--- config.mk ---
export PLATFORM = ihp-sg13g2
export DESIGN_NAME = gate_truth_sequencer
export DESIGN_NICKNAME = d
export VERILOG_FILES = /design/src/rtl/gate_truth_sequencer.sv
export SDC_FILE = /design/constraint.sdc
export NUM_CORES = 1
export LEC_CHECK = 0
export ABC_AREA = 1
export BUFFER_PORTS_ARGS = -buffer_cell sg13g2_buf_1
export CAP_MARGIN = 15
export CORE_ASPECT_RATIO = 0.9
export CORE_MARGIN = 20
export CORE_UTILIZATION = 35
export CTS_CLUSTER_DIAMETER = 30
export DETAILED_ROUTE_END_ITERATION = 10
export PLACE_DENSITY_LB_ADDON = 0.1
export SLEW_MARGIN = 20
export SYNTH_ARGS = -nofsm -noshare
export SYNTH_HDL_FRONTEND = slang
export SYNTH_SLANG_ARGS = --single-unit
--- constraint.sdc ---
create_clock -name clk -period 0.9 [get_ports clk]
set_clock_uncertainty 0.05 [all_clocks]
set_input_delay 0 -clock clk [delete_from_list [all_inputs] [get_ports clk]]
set_output_delay 0 -clock clk [all_outputs]
set_load 0.05 [all_outputs]
--- src/rtl/gate_truth_sequencer.sv ---
// gate_truth_sequencer
// Clocked truth-table sweeper for a small combinational gate under test.
// Drives every input combination from all-zeros to all-ones, holds each
// row for SETTLE_CYCLES clocks, samples the gate output for one cycle,
// and accumulates the captured table, a mismatch count and the first
// failing row against the EXPECTED table. Results stay stable in DONE
// until the next accepted start or reset.
module gate_truth_sequencer #(
    parameter int                          N_INPUTS      = 2,
    parameter int                          SETTLE_CYCLES = 4,
    parameter logic [(2**N_INPUTS)-1:0]    EXPECTED      = 4'b1000
) (
    input  logic                        clk,
    input  logic                        rst,
    input  logic                        start,
    output logic [N_INPUTS-1:0]         stim,
    input  logic                        dut_y,
    output logic                        busy,
    output logic                        done,
    output logic                        pass,
    output logic [N_INPUTS:0]           err_count,
    output logic [N_INPUTS-1:0]         first_fail,
    output logic [(2**N_INPUTS)-1:0]    captured
);

    localparam int ROWS  = 2**N_INPUTS;
    // The settle counter only has to reach SETTLE_CYCLES-1.
    localparam int CNT_W = (SETTLE_CYCLES > 1) ? $clog2(SETTLE_CYCLES) : 1;
    localparam logic [CNT_W-1:0]    SETTLE_LAST = CNT_W'(SETTLE_CYCLES - 1);
    localparam logic [N_INPUTS-1:0] LAST_ROW    = N_INPUTS'(ROWS - 1);

    typedef enum logic [1:0] {
        ST_IDLE   = 2'd0,
        ST_SETTLE = 2'd1,
        ST_SAMPLE = 2'd2,
        ST_DONE   = 2'd3
    } state_t;

    state_t                  state_q,      state_d;
    logic [N_INPUTS-1:0]     row_q,        row_d;
    logic [CNT_W-1:0]        cnt_q,        cnt_d;
    logic                    busy_q,       busy_d;
    logic                    done_q,       done_d;
    logic                    pass_q,       pass_d;
    logic [N_INPUTS:0]       err_count_q,  err_count_d;
    logic [N_INPUTS-1:0]     first_fail_q, first_fail_d;
    logic [ROWS-1:0]         captured_q,   captured_d;
    logic                    fail_seen_q,  fail_seen_d;

    logic                    mismatch_s;
    logic [N_INPUTS:0]       err_next_s;

    // Reference value the gate should produce for a given row.
    function automatic logic expected_bit(input logic [N_INPUTS-1:0] row);
        return EXPECTED[row];
    endfunction

    // Next-state and next-result logic for the sweep FSM.
    always_comb begin
        state_d      = state_q;
        row_d        = row_q;
        cnt_d        = cnt_q;
        busy_d       = busy_q;
        done_d       = done_q;
        pass_d       = pass_q;
        err_count_d  = err_count_q;
        first_fail_d = first_fail_q;
        captured_d   = captured_q;
        fail_seen_d  = fail_seen_q;
        mismatch_s   = 1'b0;
        err_next_s   = err_count_q;

        case (state_q)
            ST_IDLE, ST_DONE: begin
                if (start) begin
                    // Accepting a start wipes the previous sweep's results.
                    state_d      = ST_SETTLE;
                    row_d        = '0;
                    cnt_d        = '0;
                    busy_d       = 1'b1;
                    done_d       = 1'b0;
                    pass_d       = 1'b0;
                    err_count_d  = '0;
                    first_fail_d = '0;
                    captured_d   = '0;
                    fail_seen_d  = 1'b0;
                end else begin
                    state_d = state_q;
                end
            end

            ST_SETTLE: begin
                if (cnt_q == SETTLE_LAST) begin
                    state_d = ST_SAMPLE;
                    cnt_d   = '0;
                end else begin
                    cnt_d   = cnt_q + 1'b1;
                end
            end

            ST_SAMPLE: begin
                captured_d[row_q] = dut_y;
                mismatch_s        = (dut_y != expected_bit(row_q));
                if (mismatch_s) begin
                    err_next_s = err_count_q + 1'b1;
                end else begin
                    err_next_s = err_count_q;
                end
                err_count_d = err_next_s;

                if (mismatch_s && !fail_seen_q) begin
                    first_fail_d = row_q;
                    fail_seen_d  = 1'b1;
                end else begin
                    first_fail_d = first_fail_q;
                end

                if (row_q == LAST_ROW) begin
                    // pass must reflect the count including this last row.
                    state_d = ST_DONE;
                    busy_d  = 1'b0;
                    done_d  = 1'b1;
                    pass_d  = (err_next_s == '0);
                end else begin
                    state_d = ST_SETTLE;
                    row_d   = row_q + 1'b1;
                    cnt_d   = '0;
                end
            end

            default: begin
                state_d = ST_IDLE;
                busy_d  = 1'b0;
                done_d  = 1'b0;
            end
        endcase
    end

    // State and result registers with synchronous reset.
    always_ff @(posedge clk) begin
        if (rst) begin
            state_q      <= ST_IDLE;
            row_q        <= '0;
            cnt_q        <= '0;
            busy_q       <= 1'b0;
            done_q       <= 1'b0;
            pass_q       <= 1'b0;
            err_count_q  <= '0;
            first_fail_q <= '0;
            captured_q   <= '0;
            fail_seen_q  <= 1'b0;
        end else begin
            state_q      <= state_d;
            row_q        <= row_d;
            cnt_q        <= cnt_d;
            busy_q       <= busy_d;
            done_q       <= done_d;
            pass_q       <= pass_d;
            err_count_q  <= err_count_d;
            first_fail_q <= first_fail_d;
            captured_q   <= captured_d;
            fail_seen_q  <= fail_seen_d;
        end
    end

    // The row index is the stimulus, so stim only moves at row boundaries.
    assign stim       = row_q;
    assign busy       = busy_q;
    assign done       = done_q;
    assign pass       = pass_q;
    assign err_count  = err_count_q;
    assign first_fail = first_fail_q;
    assign captured   = captured_q;

endmodule

After elaboration in Yosys (flattened, before gate mapping)
Cells that the tools add are included.

word-level totals
  word-level logic and storage cells = 72
  output and inout port bits = 14
  input port bits = 4
  bits in registers = 19

operators by class
  add/sub/neg operators = 3
  order comparisons = 2
  reductions and logical operators = 13
  equal/unequal tests = 11
  multiplexer cells = 33

operator list
  kind                 number
  $mux 2               8
  $pmux 2 s3           2
  $ne 2x2->1 const B   5
  $mux 3               3
  $reduce_and 3->1     3
  $eq 2x2->1 const B   4
  $mux 1               8
  $pmux 1 s2           4
  $pmux 2 s2           2
  $pmux 4 s2           1
  $pmux 3 s2           1
  $reduce_and 2->1     3
  $add 2x1->2 const B  2
  $bwmux 4             1
  $mux 4               1
  $add 3x1->3 const B  1
  $logic_not 3->1      1
  $lt 2x3->1 const B   1
  $bmux 1 s2           1
  $demux 1 s2          1
  $eq 2x1->1 const B   1
  $ge 2x1->1 const B   1
  $logic_and 1x1->1    2
  $logic_not 2->1      1
  other kinds (4)      4

Logic depth before layout (Yosys ltp)
  word-level depth = 8
  mapped depth = 8
  depth with buffers taken out = 8

Worst setup path before layout
OpenSTA, ideal clock, no wires.

  kind = flip-flop to flip-flop
  start point = register row_q[0], in the netlist stim[0]
  end point = register pass_q, in the netlist pass
  clock period less this slack = 1.162 ns
  data arrival time = 0.986 ns
  path buffers = 0
  slack = -0.262 ns
  cell stages (with the launch flop) = 8
  required time = 0.724 ns
  library setup time = 0.126 ns
  path through = dfrbpq_1 > nand2_1 > nand2_1 > nand3_1 > xnor2_1 > nor2_1 > nand2_1 > a21oi_1

on the way
  cells in the longest elaborated chain, start to end = 8
  elaborated cells between the ends (all ways) = 11
  classes of those cells = eq/ne: 3; mux: 6; reduce/logical: 2

ends and longest elaborated chain
  element                       line  RTL
  from (decl)                   40    logic [N_INPUTS-1:0] row_q, row_d;
  from (signal assigned)        154   row_q <= row_d;
  $bmux 1 s2                    55    return EXPECTED[row];
  $mux 1 (not written as such)  55
  $ne 1x1->1                    103   mismatch_s = (dut_y != expected_bit(row_q));
  $mux 3                        104   if (mismatch_s) begin
  $mux 3                        73    case (state_q)
  $logic_not 3->1               123   pass_d = (err_next_s == '0);
  $mux 1                        118   if (row_q == LAST_ROW) begin
  $pmux 1 s2                    73
  to (signal assigned)          158   pass_q <= pass_d;
  to (decl)                     44    logic pass_q, pass_d;

Parallel ways exist; a longest one is shown, timed or not. The select of a mux whose other input is x is not followed.
A chain may end at the register's enable or synchronous reset.

Worst setup path in the final report
  start point = register state_q[0]
  end point = register first_fail_q[0], in the netlist first_fail[0]

on the way
  cells in the longest elaborated chain, start to end = 4
  elaborated cells between the ends (all ways) = 9
  classes of those cells = eq/ne: 4; mux: 1; reduce/logical: 4

ends and longest elaborated chain
  element                                                    line  RTL
  from (decl)                                                39    state_t state_q, state_d;
  from (signal assigned)                                     153   state_q <= state_d;
  $eq 2x2->1 or $logic_not 2->1 (tied branches)              73
  $reduce_or 2->1                                            73
  $ne 2x2->1 (no line) or $reduce_bool 2->1 (tied branches)  --
  $reduce_and 3->1 (no line)                                 --
  to (signal assigned)                                       160   first_fail_q <= first_fail_d;
  to (decl)                                                  46    logic [N_INPUTS-1:0] first_fail_q, first_fail_d;

Parallel ways exist; a longest one is shown, timed or not.

==> impl_metrics.tcl <==
set metrics [dict create \
    cp-end-kind "flop" \
    hp-class "input port to flop" \
    violations "negative setup slack" \
    syn_inst 114 \
    synth_cell_types 19 \
    grt_max_degree 9 \
    drive_gt1_share_pct 24.5 \
    fin_nets 191 \
    ff2ff_setup_slack_ns -0.11 \
    cellPowerDensity_nw_per_um2 892 \
    yosysSeqAreaShare_pct 53.7 \
    clk_latency_ns 0.19 \
    cts.sink_count 19 \
    htreeDepth 2 \
    crit_chain "inv_4 -> nand2_2 -> a21oi_2 -> nand2_2 -> nand2_2 -> o21ai_1 -> a21oi_1" \
    die_h_um 107 \
    gp_congestion 0.488 \
    max_stage_delay_ns 0.20 \
    crit_path_max_fanout 6 \
    cap_violations 0 \
    syn_avg_cell_area_um2 15.2 \
    critPathSlowestCell "dfrbpq_2" \
    first_pass_iters 4 \
    rsz0062_at_grt "true" \
    crit_family "compound AO/OA/AOI/OAI gates" \
    drc 0 \
    relSlewSlack_pct 90.7 \
    insertedDiodeCount 0 \
    gr-total-overflow 0 \
    die_area_um2 12200 \
    port_buffers 17 \
    drt_wl_total_mm 3.76 \
    synth_top_area_share_pct 53.7 \
    core-area_um2 4470 \
    cts_made_buffers 5 \
    num_vias 958 \
    grt_pass1_vias 921 \
    wl_metal2_mm 2.08 \
    slew_viol_final 0 \
    wl_metal3_mm 1.60 \
    ys_warn_count 1 \
    row_count 16 \
    max_freq_mhz 994 \
    antenna_left 0 \
    tightest_slew_ns 0.232 \
    final_cell_mix "45 x buf_1, 19 x tiehi, 15 x dfrbpq_1, 14 x nand2_1, 13 x a21oi_1" \
    hpwlAfterDp_mm 2.76 \
    ioPinCount 18 \
    synth_top_area_cell "dfrbpq_1" \
    place_area_um2 2180 \
    clk_pin_slew_ns 0.04 \
    timing.final.crit_share_pct 112 \
    drtIter0Drc 46 \
    outcome "finished with violations" \
    syn_area_um2 1730 \
    cts_buffer_depth 2 \
    power.leakage_nw 133 \
    cp_common_cell "nand2_2" \
    fillers 283 \
    ys_seq_elements 19 \
    post-route-cell-area_um2 2450 \
    hold_viol_final 0 \
    peakVddDrop_mv 8.95 \
    fin_crit_ns 1.01 \
    viasPerCell 5.10 \
    antenna_found_initial 0 \
    required_ns 0.91 \
    grt_pass1_wl_mm 5.60 \
    cp_num_buf_inv 1 \
    setup-violations-final 18 \
    crit_arrival_ns 1.02 \
    initial_utilization_pct 38.8 \
    worst_slack_ns -0.107 \
    routedWlPerCell_um 20.0 \
    worstSetupPathType "flop to flop" \
    tns_ns -0.913 \
    wl_metal4_um 78 \
    drv_fanout 0 \
    cts-root-buf "buf_4" \
    cts_tree "done" \
    tap_cells 0 \
    die_w_um 114 \
    synth.area.top_cells "dfrbpq_1 54%, a21oi_1 9.4%, nand2_1 9.2%" \
    area_growth_pct 41.7 \
    startpoint_type "flop" \
    layout_commonest_cell "buf_1" \
    track_usage_pct 4.35 \
]
cell families (layout without fill, tap and decap cells):
group | after synthesis | after routing | synth area share (%)
compound gates | 29 | 29 | 16.3
xor+xnor | 3 | 3 | 2.51
buf+inv | 16 | 72 | 5.55
flops | 19 | 19 | 53.7
other cells | 1 | 19 | 0.419
simple gates | 46 | 46 | 21.5
power by group:
group | internal (W) | switching, W
Sequential | 0.00124 | 0.0000335
Combinational | 0.000177 | 0.000304
Clock | 0.000232 | 0.000199
Total | 0.00165 | 0.000537
repair_timing:
| item | in CTS | in global routing |
|---|---|---|
| setup endpoints to repair | 17 | 19 |
| hold buffers | 0 | 0 |
| setup buffers | 3 | 4 |
| cloned | 0 | 0 |
| pin swaps | 9 | 11 |
| gates resized for setup | 10 | 19 |
path summary, 6_finish.rpt:
| path | from | to | cells past startpoint |
|---|---|---|---|
| max | state_q[0]$_SDFFE_PP0P_ | first_fail[0]$_SDFFE_PP0P_ | 7 |
| min reg2reg | cnt_q[1]$_SDFFE_PP0P_ | cnt_q[1]$_SDFFE_PP0P_ | 2 |
| min | dut_y | captured[3]$_SDFFE_PP0P_ | 4 |
| max reg2reg | state_q[0]$_SDFFE_PP0P_ | first_fail[0]$_SDFFE_PP0P_ | 7 |
final cells by class:
cell class	instances	area, um^2	area share, %
clock buffers	7	87.1	3.55
clock inverters	1	5.44	0.222
inverters	15	98.0	3.99
multi-input cells	78	787	32.1
flip-flops and latches	19	938	38.2
tie cells	19	138	5.62
repair buffers	49	401	16.3
per-layer routing:
layer | GRT usage (%) | share of wire (%)
Metal2 | 10.1 | 55
Metal3 | 7.60 | 43
Metal4 | 0 | 2.1
Metal5 | 0 | 0
sequential cells by signal, summed over array words and instances, names as in the netlist:
name         count
busy             1
err_count        3
captured         4
pass             1
first_fail       2
state_q          2
cnt_q            2
stim             2
fail_seen_q      1
done             1
stage by stage:
step / hold WS (ns) / setup WS (ns) / std cells / util, % / total power, W
global route: 0.0615 / -0.157 / 188 / 54.9 / 0.00229
floorplan: 0.00272 / -0.0957 / 132 / - / 0.00152
finish: 0.0546 / -0.107 / 188 / 54.9 / 0.00219
global placement: 0.232 / -0.0459 / 173 / 48.7 / 0.00165
detailed placement: 0.233 / -0.0914 / 173 / 48.7 / 0.00165
CTS: 0.0525 / -0.0713 / 184 / 52.2 / 0.00212
Yosys cell counts (all sizes together):
| cell | count |
|---|---|
| dfrbpq | 19 |
| nor2 | 12 |
| a22oi | 2 |
| o21ai | 6 |
| nor3 | 2 |
| xnor2 | 3 |
| nand2 | 25 |
| buf | 1 |
| a21oi | 19 |
| tiehi | 1 |
| inv | 15 |
| nand3b | 2 |
| nand3 | 5 |
| a221oi | 2 |
worst reg2reg max path: stages (launching register included):
cell	delay (ns)
dfrbpq_2	0.20
inv_4	0.03
nand2_2	0.08
a21oi_2	0.18
nand2_2	0.11
nand2_2	0.07
o21ai_1	0.08
a21oi_1	0.09
No activity file was read; power rests on OpenSTA's default activity.
